This run uses the ASAP7 PDK with modified .lib files. The gates' delay, capacitance and power values were changed, so the results differ from those of the original ASAP7. The other PDK files (.lef, .gds, wire RC) are unchanged.

`src/rtl/pc_pkg.sv`:
```
// pc_pkg: shared PC constants and the next-PC select encoding
package pc_pkg;
  localparam logic [31:0] RESET_VEC = 32'h18C0;
  localparam logic [31:0] EXC_VEC = 32'h0080;
  localparam int PC_INC = 4;
  typedef enum logic [2:0] {EXC, HOLD, RET, CALL, JMP, BR, SEQ} pc_sel_e;
endpackage

```
`src/rtl/ras_stack.sv`:
```
// ras_stack: circular return-address stack; a push when full overwrites the oldest entry
module ras_stack #(
  parameter int DEPTH = 8,
  parameter int W = 32
) (
  input  logic                       clock,
  input  logic                       reset,
  input  logic                       push,
  input  logic                       pop,
  input  logic [W-1:0]               data,
  output logic [W-1:0]               top,
  output logic [$clog2(DEPTH):0]     count,
  output logic                       overflow,
  output logic                       underflow
);
  localparam int AW = $clog2(DEPTH);
  localparam int CW = AW + 1;
  logic [W-1:0] mem [DEPTH];
  logic [AW-1:0] sp;
  logic full, empty;
  assign full = count == CW'(DEPTH);
  assign empty = count == '0;
  assign top = mem[sp - AW'(1)];
  // entry storage needs no reset; a zero count makes stale entries invisible
  always_ff @(posedge clock) begin
    if (push) mem[sp] <= data;
  end
  // pointer, occupancy and one-cycle flag pulses
  always_ff @(posedge clock or posedge reset) begin
    if (reset) begin
      sp <= '0;
      count <= '0;
      overflow <= 1'b0;
      underflow <= 1'b0;
    end else begin
      overflow <= push && full;
      underflow <= pop && empty;
      if (push) begin
        sp <= sp + AW'(1);
        count <= full ? count : count + CW'(1);
      end else if (pop && !empty) begin
        sp <= sp - AW'(1);
        count <= count - CW'(1);
      end
    end
  end
endmodule

```
`src/rtl/pc_ras.sv`:
```
// pc_ras: program counter with prioritized redirects and a return-address stack
module pc_ras import pc_pkg::*; #(
  parameter int ADDR_W = 32,
  parameter logic [ADDR_W-1:0] RESET_VECTOR = ADDR_W'(RESET_VEC),
  parameter logic [ADDR_W-1:0] EXC_VECTOR = ADDR_W'(EXC_VEC),
  parameter int RAS_DEPTH = 8
) (
  input  logic                        clock,
  input  logic                        reset,
  input  logic                        stall,
  input  logic                        exception,
  input  logic                        jmp,
  input  logic                        call,
  input  logic                        ret,
  input  logic [ADDR_W-1:0]           jmp_target,
  input  logic                        branch,
  input  logic                        zero,
  input  logic [ADDR_W-1:0]           branch_offset,
  output logic [ADDR_W-1:0]           address,
  output logic                        redirect,
  output logic                        ras_overflow,
  output logic                        ras_underflow,
  output logic [$clog2(RAS_DEPTH):0]  ras_count
);
  pc_sel_e sel;
  logic [ADDR_W-1:0] seq_pc, top, next_pc;
  logic ret_hit, next_redirect;
  // priority decode and next-PC selection
  always_comb begin
    sel = exception ? EXC : stall ? HOLD : ret ? RET : call ? CALL : jmp ? JMP : (branch && !zero) ? BR : SEQ;
    seq_pc = address + ADDR_W'(PC_INC);
    ret_hit = ras_count != '0;
    next_pc = sel == EXC ? EXC_VECTOR :
              sel == HOLD ? address :
              sel == RET ? (ret_hit ? top : seq_pc) :
              (sel == CALL || sel == JMP) ? RESET_VECTOR + jmp_target :
              sel == BR ? address + branch_offset - ADDR_W'(PC_INC) : seq_pc;
    next_redirect = sel == EXC || sel == CALL || sel == JMP || sel == BR || (sel == RET && ret_hit);
  end
  ras_stack #(.DEPTH(RAS_DEPTH), .W(ADDR_W)) u_ras (
    .clock(clock),
    .reset(reset),
    .push(sel == CALL),
    .pop(sel == RET),
    .data(seq_pc),
    .top(top),
    .count(ras_count),
    .overflow(ras_overflow),
    .underflow(ras_underflow)
  );
  // PC register
  always_ff @(posedge clock or posedge reset) begin
    if (reset) begin
      address <= RESET_VECTOR;
      redirect <= 1'b0;
    end else begin
      address <= next_pc;
      redirect <= next_redirect;
    end
  end
endmodule

```
`config.mk`:
```
export PLATFORM = asap7
export DESIGN_NAME = pc_ras
export DESIGN_NICKNAME = d
export VERILOG_FILES = /design/src/rtl/pc_pkg.sv /design/src/rtl/ras_stack.sv /design/src/rtl/pc_ras.sv
export SDC_FILE = /design/constraint.sdc
export NUM_CORES = 1
export LEC_CHECK = 0
export BUFFER_PORTS_ARGS = -buffer_cell BUFx2_ASAP7_75t_R
export CORE_MARGIN = 2.5
export CORE_UTILIZATION = 55
export CORNER = TC
export DETAILED_ROUTE_END_ITERATION = 10
export GPL_ROUTABILITY_DRIVEN = 0
export GPL_TIMING_DRIVEN = 0
export PLACE_DENSITY = 0.82
export SKIP_LAST_GASP = 1
export SYNTH_ARGS = -nofsm -noshare
export SYNTH_HDL_FRONTEND = slang
export SYNTH_HIERARCHICAL = 1
export SYNTH_MINIMUM_KEEP_SIZE = 0
export SYNTH_SLANG_ARGS = --single-unit
export TC_NLDM_LIB_FILES = /design/modified/asap7sc7p5t_AO_RVT_TT_nldm_211120.lib /design/modified/asap7sc7p5t_INVBUF_RVT_TT_nldm_220122.lib /design/modified/asap7sc7p5t_OA_RVT_TT_nldm_211120.lib /design/modified/asap7sc7p5t_SIMPLE_RVT_TT_nldm_211120.lib /design/modified/asap7sc7p5t_SEQ_RVT_TT_nldm_220123.lib
```
`constraint.sdc`:
```
# times in ps, capacitances in fF
create_clock -name clock -period 1160 [get_ports clock]
set_clock_uncertainty 20 [all_clocks]
set_input_delay 232 -clock clock [delete_from_list [all_inputs] [get_ports clock]]
set_output_delay 232 -clock clock [all_outputs]
set_load 2 [all_outputs]
```
`asap7_excerpts/config.mk`:
```
# Some lines of asap7/config.mk
# The design's config.mk overrides what is set with ?=.
export DONT_USE_CELLS          = *x1p*_ASAP7* *xp*_ASAP7*
export DONT_USE_CELLS          += SDF* ICG*
export IO_PLACER_H             ?= M4
export IO_PLACER_V             ?= M5
export MIN_ROUTING_LAYER       ?= M2
export MIN_CLK_ROUTING_LAYER   ?= M4
export MAX_ROUTING_LAYER       ?= M7
```
`asap7_excerpts/tech.lef`:
```
# Some lines of asap7/lef/asap7_tech_1x_201209.lef
LAYER M2
  TYPE ROUTING ;
  DIRECTION HORIZONTAL ;
  WIDTH 0.018 ;
  PITCH 0.045 0.036 ;
END M2
LAYER M3
  TYPE ROUTING ;
  DIRECTION VERTICAL ;
  PITCH 0.036 ;
  WIDTH 0.018 ;
END M3
LAYER M4
  TYPE ROUTING ;
  DIRECTION HORIZONTAL ;
  PITCH 0.048 ;
  WIDTH 0.024 ;
END M4
LAYER M5
  TYPE ROUTING ;
  DIRECTION VERTICAL ;
  PITCH 0.048 ;
  WIDTH 0.024 ;
END M5
LAYER M6
  TYPE ROUTING ;
  DIRECTION HORIZONTAL ;
  PITCH 0.064 ;
  WIDTH 0.032 ;
END M6
LAYER M7
  TYPE ROUTING ;
  DIRECTION VERTICAL ;
  PITCH 0.064 ;
  WIDTH 0.032 ;
  TYPE ROUTING ;
  DIRECTION VERTICAL ;
END M7
# Some lines of asap7/lef/asap7sc7p5t_28_R_1x_220121a.lef
SITE asap7sc7p5t
  CLASS CORE ;
  SIZE 0.054 BY 0.270 ;
END asap7sc7p5t
```
`asap7_excerpts/setRC.tcl`:
```
# Some lines of asap7/setRC.tcl
# kohm/um and fF/um, for estimates until the routed wires are extracted.
set_layer_rc -layer M2 -resistance 4.62311E-02 -capacitance 1.84542E-01
set_layer_rc -layer M3 -resistance 3.63251E-02 -capacitance 1.53955E-01
set_layer_rc -layer M4 -resistance 2.03083E-02 -capacitance 1.89434E-01
set_layer_rc -layer M5 -resistance 1.93005E-02 -capacitance 1.71593E-01
set_layer_rc -layer M6 -resistance 1.18619E-02 -capacitance 1.76146E-01
set_layer_rc -layer M7 -resistance 1.25311E-02 -capacitance 1.47030E-01
set_wire_rc -signal -resistance 3.23151E-02 -capacitance 1.73323E-01
set_wire_rc -clock -resistance 5.13971E-02 -capacitance 1.44549E-01
```
`asap7_excerpts/modified/cells.lib`:
```
/* Modified .lib (not the original ASAP7 values) */
/* Excerpt of the modified library that the flow read. Cells: for some kinds of gate, the type with
   the most total area after synthesis. It also covers part of the worst setup path after layout.
   Delay tables are given for some arcs of that path, cut to the rows and columns near its slews and
   loads. The other tables are samples, cut to their first index points. Units and nominal
   conditions, the same in each file, are given once. Other cells, attributes and tables are
   omitted. */
/* /design/modified/asap7sc7p5t_AO_RVT_TT_nldm_211120.lib (modified) */
library (asap7sc7p5t_AO_RVT_TT_nldm_211120) {
  delay_model : table_lookup;
  capacitive_load_unit (1,ff);
  leakage_power_unit : "1pW";
  time_unit : "1ps";
  voltage_unit : "1V";
  input_threshold_pct_fall : 50;
  input_threshold_pct_rise : 50;
  nom_voltage : 0.7;
  output_threshold_pct_fall : 50;
  output_threshold_pct_rise : 50;
  slew_lower_threshold_pct_fall : 10;
  slew_lower_threshold_pct_rise : 10;
  slew_upper_threshold_pct_fall : 90;
  slew_upper_threshold_pct_rise : 90;
  lu_table_template (delay_template_7x7_x1) {
    variable_1 : input_net_transition;
    variable_2 : total_output_net_capacitance;
  }
  power_lut_template (power_template_7x7_x1) {
    variable_1 : input_transition_time;
    variable_2 : total_output_net_capacitance;
  }
  cell (AO21x1_ASAP7_75t_R) {
    area : 0.08748;
    leakage_power () {
      value : 81.2931;
    }
    pin (Y) {
      direction : output;
      function : "(A1 * A2) + (B)";
      timing () {
        related_pin : "A1";
        timing_sense : positive_unate;
        timing_type : combinational;
        cell_rise (delay_template_7x7_x1) {
          index_1 ("5, 10");
          index_2 ("0.72, 1.44");
          values ( \
            "11.6117, 13.8907", \
            "12.3832, 14.6612" \
          );
        }
      }
      internal_power () {
        related_pin : "B";
        when : "(!A1 * !A2)";
        rise_power (power_template_7x7_x1) {
          index_1 ("5, 10, 20");
          index_2 ("0.72, 1.44");
          values ( \
            "0.0646861, 0.0672806", \
            "0.0620237, 0.0644717", \
            "0.059415, 0.0614782" \
          );
        }
      }
    }
    pin (A1) {
      direction : input;
      capacitance : 0.500422;
    }
    pin (A2) {
      direction : input;
      capacitance : 0.513018;
    }
    pin (B) {
      direction : input;
      capacitance : 0.513663;
    }
  }
}
/* /design/modified/asap7sc7p5t_INVBUF_RVT_TT_nldm_220122.lib (modified) */
library (asap7sc7p5t_INVBUF_RVT_TT_nldm_211120) {
  lu_table_template (delay_template_7x7_x1) {
    variable_1 : input_net_transition;
    variable_2 : total_output_net_capacitance;
  }
  cell (BUFx2_ASAP7_75t_R) {
    area : 0.0729;
    leakage_power () {
      value : 91.4054;
    }
    pin (Y) {
      direction : output;
      function : "A";
      timing () {
        related_pin : "A";
        timing_sense : positive_unate;
        timing_type : combinational;
        cell_rise (delay_template_7x7_x1) {
          index_1 ("20, 40");
          index_2 ("1.44, 2.88");
          values ( \
            "21.0973, 24.2392", \
            "26.2476, 29.488" \
          );
        }
      }
    }
    pin (A) {
      direction : input;
      capacitance : 0.55565;
    }
  }
  cell (BUFx3_ASAP7_75t_R) {
    area : 0.08748;
    pin (Y) {
      direction : output;
      function : "A";
      timing () {
        related_pin : "A";
        timing_sense : positive_unate;
        timing_type : combinational;
        cell_fall (delay_template_7x7_x1) {
          index_1 ("40, 80");
          index_2 ("2.88, 5.76, 11.52");
          values ( \
            "29.0297, 32.697, 39.0595", \
            "37.3422, 41.2234, 47.8036" \
          );
        }
      }
    }
    pin (A) {
      direction : input;
      capacitance : 0.654774;
    }
  }
  cell (INVx1_ASAP7_75t_R) {
    area : 0.04374;
    leakage_power () {
      value : 33.2532;
    }
    pin (Y) {
      direction : output;
      function : "!A";
      timing () {
        related_pin : "A";
        timing_sense : negative_unate;
        timing_type : combinational;
        cell_rise (delay_template_7x7_x1) {
          index_1 ("20, 40");
          index_2 ("1.44, 2.88, 5.76, 11.52");
          values ( \
            "9.31385, 12.9104, 19.7991, 33.5755", \
            "12.6261, 17.224, 24.3768, 38.1329" \
          );
        }
      }
    }
    pin (A) {
      direction : input;
      capacitance : 0.731515;
    }
  }
}
/* /design/modified/asap7sc7p5t_OA_RVT_TT_nldm_211120.lib (modified) */
library (asap7sc7p5t_OA_RVT_TT_nldm_211120) {
  lu_table_template (delay_template_7x7_x1) {
    variable_1 : input_net_transition;
    variable_2 : total_output_net_capacitance;
  }
  cell (OA21x2_ASAP7_75t_R) {
    area : 0.10206;
    leakage_power () {
      value : 83.5763;
    }
    pin (Y) {
      direction : output;
      function : "(A1 * B) + (A2 * B)";
      timing () {
        related_pin : "A1";
        timing_sense : positive_unate;
        timing_type : combinational;
        cell_rise (delay_template_7x7_x1) {
          index_1 ("5, 10, 20");
          index_2 ("1.44, 2.88, 5.76");
          values ( \
            "17.0383, 20.0173, 25.1878", \
            "18.2668, 21.2438, 26.4079", \
            "20.9408, 23.8726, 29.0458" \
          );
        }
      }
    }
    pin (A1) {
      direction : input;
      capacitance : 0.538043;
    }
    pin (A2) {
      direction : input;
      capacitance : 0.567344;
    }
    pin (B) {
      direction : input;
      capacitance : 0.555474;
    }
  }
}
/* /design/modified/asap7sc7p5t_SIMPLE_RVT_TT_nldm_211120.lib (modified) */
library (asap7sc7p5t_SIMPLE_RVT_TT_nldm_211120) {
  lu_table_template (delay_template_7x7_x1) {
    variable_1 : input_net_transition;
    variable_2 : total_output_net_capacitance;
  }
  power_lut_template (power_template_7x7_x1) {
    variable_1 : input_transition_time;
    variable_2 : total_output_net_capacitance;
  }
  cell (AND2x2_ASAP7_75t_R) {
    area : 0.08748;
    leakage_power () {
      value : 80.8844;
    }
    pin (Y) {
      direction : output;
      function : "(A * B)";
      timing () {
        related_pin : "A";
        timing_sense : positive_unate;
        timing_type : combinational;
        cell_rise (delay_template_7x7_x1) {
          index_1 ("5, 10");
          index_2 ("1.44, 2.88");
          values ( \
            "12.5578, 14.8735", \
            "13.3406, 15.6493" \
          );
        }
      }
    }
    pin (A) {
      direction : input;
      capacitance : 0.550992;
    }
    pin (B) {
      direction : input;
      capacitance : 0.600007;
    }
  }
  cell (FAx1_ASAP7_75t_R) {
    area : 0.20412;
    leakage_power () {
      value : 135.801;
    }
    pin (CON) {
      direction : output;
      function : "(!A * !B) + (!A * !CI) + (!B * !CI)";
      timing () {
        related_pin : "A";
        timing_sense : negative_unate;
        timing_type : combinational;
        cell_rise (delay_template_7x7_x1) {
          index_1 ("5, 10, 20");
          index_2 ("0.72, 1.44, 2.88");
          values ( \
            "10.6861, 13.8208, 20.056", \
            "11.5762, 14.7409, 20.9684", \
            "13.169, 16.3297, 22.582" \
          );
        }
      }
    }
    pin (SN) {
      direction : output;
      function : "(A * B * !CI) + (A * !B * CI) + (!A * B * CI) + (!A * !B * !CI)";
    }
    pin (A) {
      direction : input;
      capacitance : 1.66253;
    }
    pin (B) {
      direction : input;
      capacitance : 1.81701;
    }
    pin (CI) {
      direction : input;
      capacitance : 1.35996;
    }
  }
  cell (NAND2x1_ASAP7_75t_R) {
    area : 0.08748;
    leakage_power () {
      value : 52.0042;
    }
    pin (Y) {
      direction : output;
      function : "(!A) + (!B)";
      timing () {
        related_pin : "A";
        timing_sense : negative_unate;
        timing_type : combinational;
        cell_rise (delay_template_7x7_x1) {
          index_1 ("5, 10, 20");
          index_2 ("0.72, 1.44");
          values ( \
            "9.75447, 12.5408", \
            "11.3669, 14.2448", \
            "14.8057, 17.6292" \
          );
        }
      }
    }
    pin (A) {
      direction : input;
      capacitance : 1.24763;
    }
    pin (B) {
      direction : input;
      capacitance : 1.24782;
    }
  }
  cell (NOR2x1_ASAP7_75t_R) {
    area : 0.08748;
    leakage_power () {
      value : 36.9283;
    }
    pin (Y) {
      direction : output;
      function : "(!A * !B)";
      timing () {
        related_pin : "A";
        timing_sense : negative_unate;
        timing_type : combinational;
        cell_rise (delay_template_7x7_x1) {
          index_1 ("5, 10, 20");
          index_2 ("0.72, 1.44, 2.88");
          values ( \
            "7.21701, 9.39869, 13.6966", \
            "8.38622, 10.5851, 14.9054", \
            "10.2426, 12.6894, 17.0329" \
          );
        }
      }
    }
    pin (A) {
      direction : input;
      capacitance : 0.871183;
    }
    pin (B) {
      direction : input;
      capacitance : 0.884947;
    }
  }
  cell (OR3x1_ASAP7_75t_R) {
    area : 0.08748;
    leakage_power () {
      value : 56.3083;
    }
    pin (Y) {
      direction : output;
      function : "(A) + (B) + (C)";
      timing () {
        related_pin : "A";
        timing_sense : positive_unate;
        timing_type : combinational;
        cell_rise (delay_template_7x7_x1) {
          index_1 ("5, 10");
          index_2 ("0.72, 1.44, 2.88");
          values ( \
            "9.97853, 12.2737, 16.6355", \
            "11.2353, 13.5262, 17.8948" \
          );
        }
      }
    }
    pin (A) {
      direction : input;
      capacitance : 0.721641;
    }
    pin (B) {
      direction : input;
      capacitance : 0.674736;
    }
    pin (C) {
      direction : input;
      capacitance : 0.675085;
    }
  }
  cell (TIEHIx1_ASAP7_75t_R) {
    area : 0.04374;
    leakage_power () {
      value : 0.455953;
    }
    pin (H) {
      direction : output;
      function : "1";
    }
  }
  cell (XNOR2x2_ASAP7_75t_R) {
    area : 0.16038;
    leakage_power () {
      value : 122.999;
    }
    pin (Y) {
      direction : output;
      function : "(A * B) + (!A * !B)";
      timing () {
        related_pin : "A";
        timing_sense : positive_unate;
        timing_type : combinational;
        when : "B";
        cell_rise (delay_template_7x7_x1) {
          index_1 ("5, 10, 20");
          index_2 ("1.44, 2.88, 5.76");
          values ( \
            "13.6299, 15.9301, 19.8804", \
            "14.3485, 16.6485, 20.5995", \
            "15.7478, 18.0401, 21.9765" \
          );
        }
      }
      internal_power () {
        related_pin : "B";
        when : "!A";
        rise_power (power_template_7x7_x1) {
          index_1 ("5, 10, 20");
          index_2 ("1.44, 2.88, 5.76");
          values ( \
            "0.239949, 0.243789, 0.247563", \
            "0.238009, 0.24169, 0.245326", \
            "0.235152, 0.238833, 0.242676" \
          );
        }
      }
    }
    pin (A) {
      direction : input;
      capacitance : 1.07965;
    }
    pin (B) {
      direction : input;
      capacitance : 1.04379;
    }
  }
}
/* /design/modified/asap7sc7p5t_SEQ_RVT_TT_nldm_220123.lib (modified) */
library (asap7sc7p5t_SEQ_RVT_TT_nldm_220123) {
  lu_table_template (delay_template_7x7) {
    variable_1 : input_net_transition;
    variable_2 : total_output_net_capacitance;
  }
  power_lut_template (passive_power_template_7x1) {
    variable_1 : input_transition_time;
  }
  cell (DFFASRHQNx1_ASAP7_75t_R) {
    area : 0.37908;
    pin (QN) {
      direction : output;
      function : "IQN";
      timing () {
        related_pin : "CLK";
        timing_sense : non_unate;
        timing_type : rising_edge;
        cell_fall (delay_template_7x7) {
          index_1 ("10, 20, 40, 80");
          index_2 ("5.76, 11.52, 23.04");
          values ( \
            "62.6046, 79.0354, 108.503", \
            "65.1607, 81.5928, 111.061", \
            "69.4711, 85.915, 115.36", \
            "75.7218, 92.1682, 121.621" \
          );
        }
      }
    }
    pin (CLK) {
      direction : input;
      capacitance : 0.615656;
    }
    pin (D) {
      direction : input;
      capacitance : 0.747033;
    }
    pin (RESETN) {
      direction : input;
      capacitance : 0.983921;
    }
    pin (SETN) {
      direction : input;
      capacitance : 1.43567;
    }
    ff (IQN,IQNN) {
      clear : "!SETN";
      clocked_on : "CLK";
      next_state : "!D";
      preset : "!RESETN";
    }
  }
  cell (DFFHQNx1_ASAP7_75t_R) {
    area : 0.2916;
    leakage_power () {
      value : 163.113;
    }
    pin (QN) {
      direction : output;
      function : "IQN";
    }
    pin (CLK) {
      direction : input;
      capacitance : 0.631399;
      internal_power () {
        when : "(!D * !QN)";
        fall_power (passive_power_template_7x1) {
          index_1 ("5, 10, 20");
          values ( \
            "0.482023, 0.47914, 0.474185" \
          );
        }
      }
    }
    pin (D) {
      direction : input;
      capacitance : 0.743233;
    }
    ff (IQN,IQNN) {
      clocked_on : "CLK";
      next_state : "!D";
    }
  }
}
```
Results with the modified .lib:
Use of the excerpt's cells after synthesis
{ "synth_cells_by_type": {"columns": ["cell_type", "n", "area_um2"], "rows": [
  ["DFFHQNx1", 256, 74.650],
  ["AO21x1", 329, 28.781],
  ["XNOR2x2", 106, 17.000],
  ["DFFASRHQNx1", 42, 15.921],
  ["OA21x2", 148, 15.105],
  ["NOR2x1", 172, 15.047],
  ["NAND2x1", 160, 13.997],
  ["AND2x2", 132, 11.547],
  ["INVx1", 197, 8.617],
  ["BUFx2", 112, 8.165],
  ["OR3x1", 54, 4.724],
  ["BUFx3", 23, 2.012],
  ["FAx1", 1, 0.204],
  ["TIEHIx1", 2, 0.087],
  ["types not in the excerpt (36)", 560, 70.130],
  ["all cells", 2294, 285.987]
]} }

Cell delays on the worst setup path of the routed design
Extracted parasitics: loads include the wires, and delays are computed at the effective capacitance, not at the whole load.
{ "layout_path_start": {"kind": "flip-flop to output port", "launch_clk_at_ps": 87.0} }
{ "layout_arcs": {"columns": ["cell_type", "pins", "edges", "input_wire_delay_ps", "input_transition_ps", "fanout", "load_fF", "cell_delay_ps"], "rows": [
  ["DFFASRHQNx1", "CLK -> QN", "rise -> fall", 0.0, 22.4, 9, 7.29, 69.2],
  ["BUFx3", "A -> Y", "fall -> fall", 0.3, 53.3, 9, 8.44, 38.1],
  ["INVx1", "A -> Y", "fall -> rise", 0.6, 24.5, 4, 3.56, 15.4],
  ["BUFx2", "A -> Y", "rise -> rise", 0.4, 22.5, 1, 2.20, 23.3]
]} }
{ "layout_capture": {"t_arrival_ps": 234.6, "t_required_ps": 908.0, "slack_ps": 673.4} }

Results with the modified .lib:
==> results.cfg <==
[outcome]
status = complete, no violations

[timing]
hold_viol_final = 0
setup-tns-final_ps = 0
timing.final.crit_share_pct = 41.95
tightest_slew_ps = 269.2
max-slew-margin-rel_pct = 15.87
slew_violations = 0
final-setup-viol-count = 0
period_minus_slack_ps = 486.6
whs_ps = 25.56
max_freq_ghz = 2.055
rsz0062_at_grt = no

[route]
drc = 0
first_iter_violations = 594
finalWirelength_um = 7577
via_per_inst = 8.498
ant_nets = 0
vias = 22430
wl_per_cell_um = 2.871
first_pass_iters = 7

[critical_path]
path_depth = 3
cp_num_buf_inv = 3
r2r_setup_slack_ps = 688
worstPathMaxFanout = 9
cp.required_ps = 908
reg2reg_depth = 12
worstSetupPathType = reg -> out
rr_endpoint = address[30]
cp-start-kind = flip-flop
crit_chain = BUFx3 > INVx1 > BUFx2
max_stage_delay_ps = 69
crit_slowest_cell = DFFASRHQNx1
cp-startpoint = address[2]
end_kind = output port
crit_end = address[2]
crit_family = buffers and inverters
worstReg2RegStart = address[2]
cp_data_arrival_time_ps = 235

[logic_synthesis]
synth_flop_cell = DFFHQNx1
netlist.area_leader.share_pct = 26.10
synth_warnings = 33
syn_area_per_cell_um2 = 0.1247
ys_seq_area_share_pct = 31.67
synthArstFlopShare_pct = 14.09
yosysTopAreaCell = DFFHQNx1
syn_area_um2 = 286.0
ys_types = 50
yosys-top-cells-area = DFFHQNx1 (26%), AO21x1 (10%), XNOR2x2 (5.9%)
synthCells = 2294
synth_seq_cells = 298

[finish]
drive_gt1_share_pct = 34.98
antennaDiodeCount = 0
fill_cells = 2557
syn_to_final_growth_pct = 7.708
nNetsFinal = 2537
finalNonFillerCells = 2639

[grt]
overflow = 0
grt_pass1_wl_um = 11050
grt_max_degree = 34
grt_usage_pct = 11.20
grt_pass1_vias = 19650

[floorplanning]
start_util_pct = 56.13
die_area_um2 = 773.0
top_level_ports = 112
rows = 83
core_um2 = 509.5
die_w_um = 27.80
die_h_um = 27.80

[clock_tree]
cts_setup_buffers = 0
cts_tree = done
ctsRootBufferMaster = BUFx8
h-tree-depth = 1
ctsResizeCount = 0
clock_latency_ps = 89
cts_hold_buf = 0
path_clk_slew_ps = 22
clock_path_buffers = 3
cts_buffers = 18
clock-sinks = 298

[worst_hold_path]
hold_class = reg -> reg

[placed_design]
numPortBuffers = 109
dp.cells = 2609
place_hpwl_um = 5815

[job]
maxCapViolCount = 0

[pwr]
peakVddDrop_mv = 2.116
finalPower_mw = 1.589
p_per_area_nw_per_um2 = 5159
power_leakage_nw = 163.1
-- registers in the layout (all words and copies together), names as in the netlist --
signal and flops:
u_ras/overflow 1, u_ras/mem 256, u_ras/underflow 1, u_ras/count 4, address 32, redirect 1
u_ras/sp 3
-- per-stage QoR --
step,area (um2),util [%],setup slack [ps]
6_report,308.0,60.46,673.4
4_1_cts,308.0,60.46,674.8
2_1_floorplan,287.7,-,646.5
3_5_place_dp,300.5,58.99,606.3
3_3_place_gp,300.5,58.99,608.8
5_1_grt,308.0,60.46,669.6
-- cells in the mapped netlist, drive strengths merged (5+ instances only) --
| cell type | count |
|---|---|
| AO22 | 14 |
| AOI22 | 6 |
| OR5 | 12 |
| OA21 | 148 |
| INV | 200 |
| XNOR2 | 106 |
| OAI22 | 23 |
| OR4 | 27 |
| AND2 | 132 |
| AO221 | 19 |
| AND5 | 14 |
| BUF | 166 |
| AOI211 | 14 |
| DFFHQN | 256 |
| NAND2 | 161 |
| AO21 | 329 |
| AO32 | 24 |
| OA211 | 67 |
| OR3 | 56 |
| AO222 | 9 |
| AOI21 | 47 |
| AND3 | 59 |
| AND4 | 49 |
| OA222 | 9 |
| OR2 | 32 |
| OAI21 | 38 |
| NOR2 | 172 |
| NAND3 | 5 |
| DFFASRHQN | 42 |
| XOR2 | 36 |
-- worst min path at each step --
stage | end | cells past startpoint | startpoint
after floorplan | u_ras/mem[7][0] | 2 | u_ras/mem[7][0]
after global placement | u_ras/mem[7][0] | 2 | u_ras/mem[7][0]
after detailed placement | u_ras/mem[7][5] | 2 | u_ras/mem[7][5]
after CTS | u_ras/mem[7][5] | 2 | u_ras/mem[7][5]
after global routing | u_ras/mem[7][5] | 2 | u_ras/mem[7][5]
final | u_ras/mem[7][5] | 2 | u_ras/mem[7][5]
-- cells by family (layout without fill, tap and decap cells) --
| family | after synthesis | in the layout | share of synthesized area, % |
|---|---|---|---|
| other cells | 2 | 42 | 0.03059 |
| flops | 298 | 298 | 31.67 |
| buf+inv | 366 | 505 | 8.575 |
| compound gates | 762 | 762 | 28.66 |
| xor+xnor | 142 | 142 | 7.963 |
| fa+ha+maj | 2 | 2 | 0.1173 |
| simple gates | 722 | 722 | 22.98 |
-- cells in the final DEF, fill, tap and decap left out, drive strengths merged, types with 42 or more instances in the layout --
| cell type | instances |
|---|---|
| OR3 | 56 |
| NOR2 | 172 |
| AND3 | 59 |
| INV | 205 |
| BUF | 298 |
| OA211 | 67 |
| AO21 | 329 |
| AOI21 | 47 |
| DFFHQN | 256 |
| AND2 | 132 |
| TIEHI | 42 |
| OA21 | 148 |
| XNOR2 | 106 |
| NAND2 | 161 |
| AND4 | 49 |
| DFFASRHQN | 42 |
-- routing by layer --
metal  part of all wire [%]  track usage, %  vias up  wire length, um
M2                       35           25.90    12090             2619
M5                      3.5           2.316        4              264
M7                    0.013               0        -                1
M3                       48           23.23     1902             3624
M1                        -               -     8215                -
M4                       14           2.660      219             1066
M6                    0.013               0        2                1
-- worst register-to-register path: cells and delay by family (launching register included) --
kind,cells,stage delay [ps]
AO/OA/AOI/OAI,4,71
buffers and inverters,2,56
flip-flops,1,69
AND/OR/NAND/NOR,6,237
-- final cells by class --
cell class	instances	area [um2]	share of cell area, %
clock inverter	7	1.152	0.3739
tie	42	1.837	0.5964
timing repair buffer	109	7.946	2.580
buffer	166	15.72	5.102
sequential	298	90.57	29.40
multi-input combinational	1628	170.8	55.45
inverter	200	8.806	2.859
clock buffer	23	6.357	2.064
tap	166	4.841	1.571
-- power breakdown --
group          switching [mW]  internal (mW)  leakage, nW  total [mW]
registers              0.0940          0.437         45.4       0.531
clock network           0.133          0.103         7.21       0.237
logic                   0.501          0.321          110       0.822
Note: power is estimated with default switching activity, not from simulation.
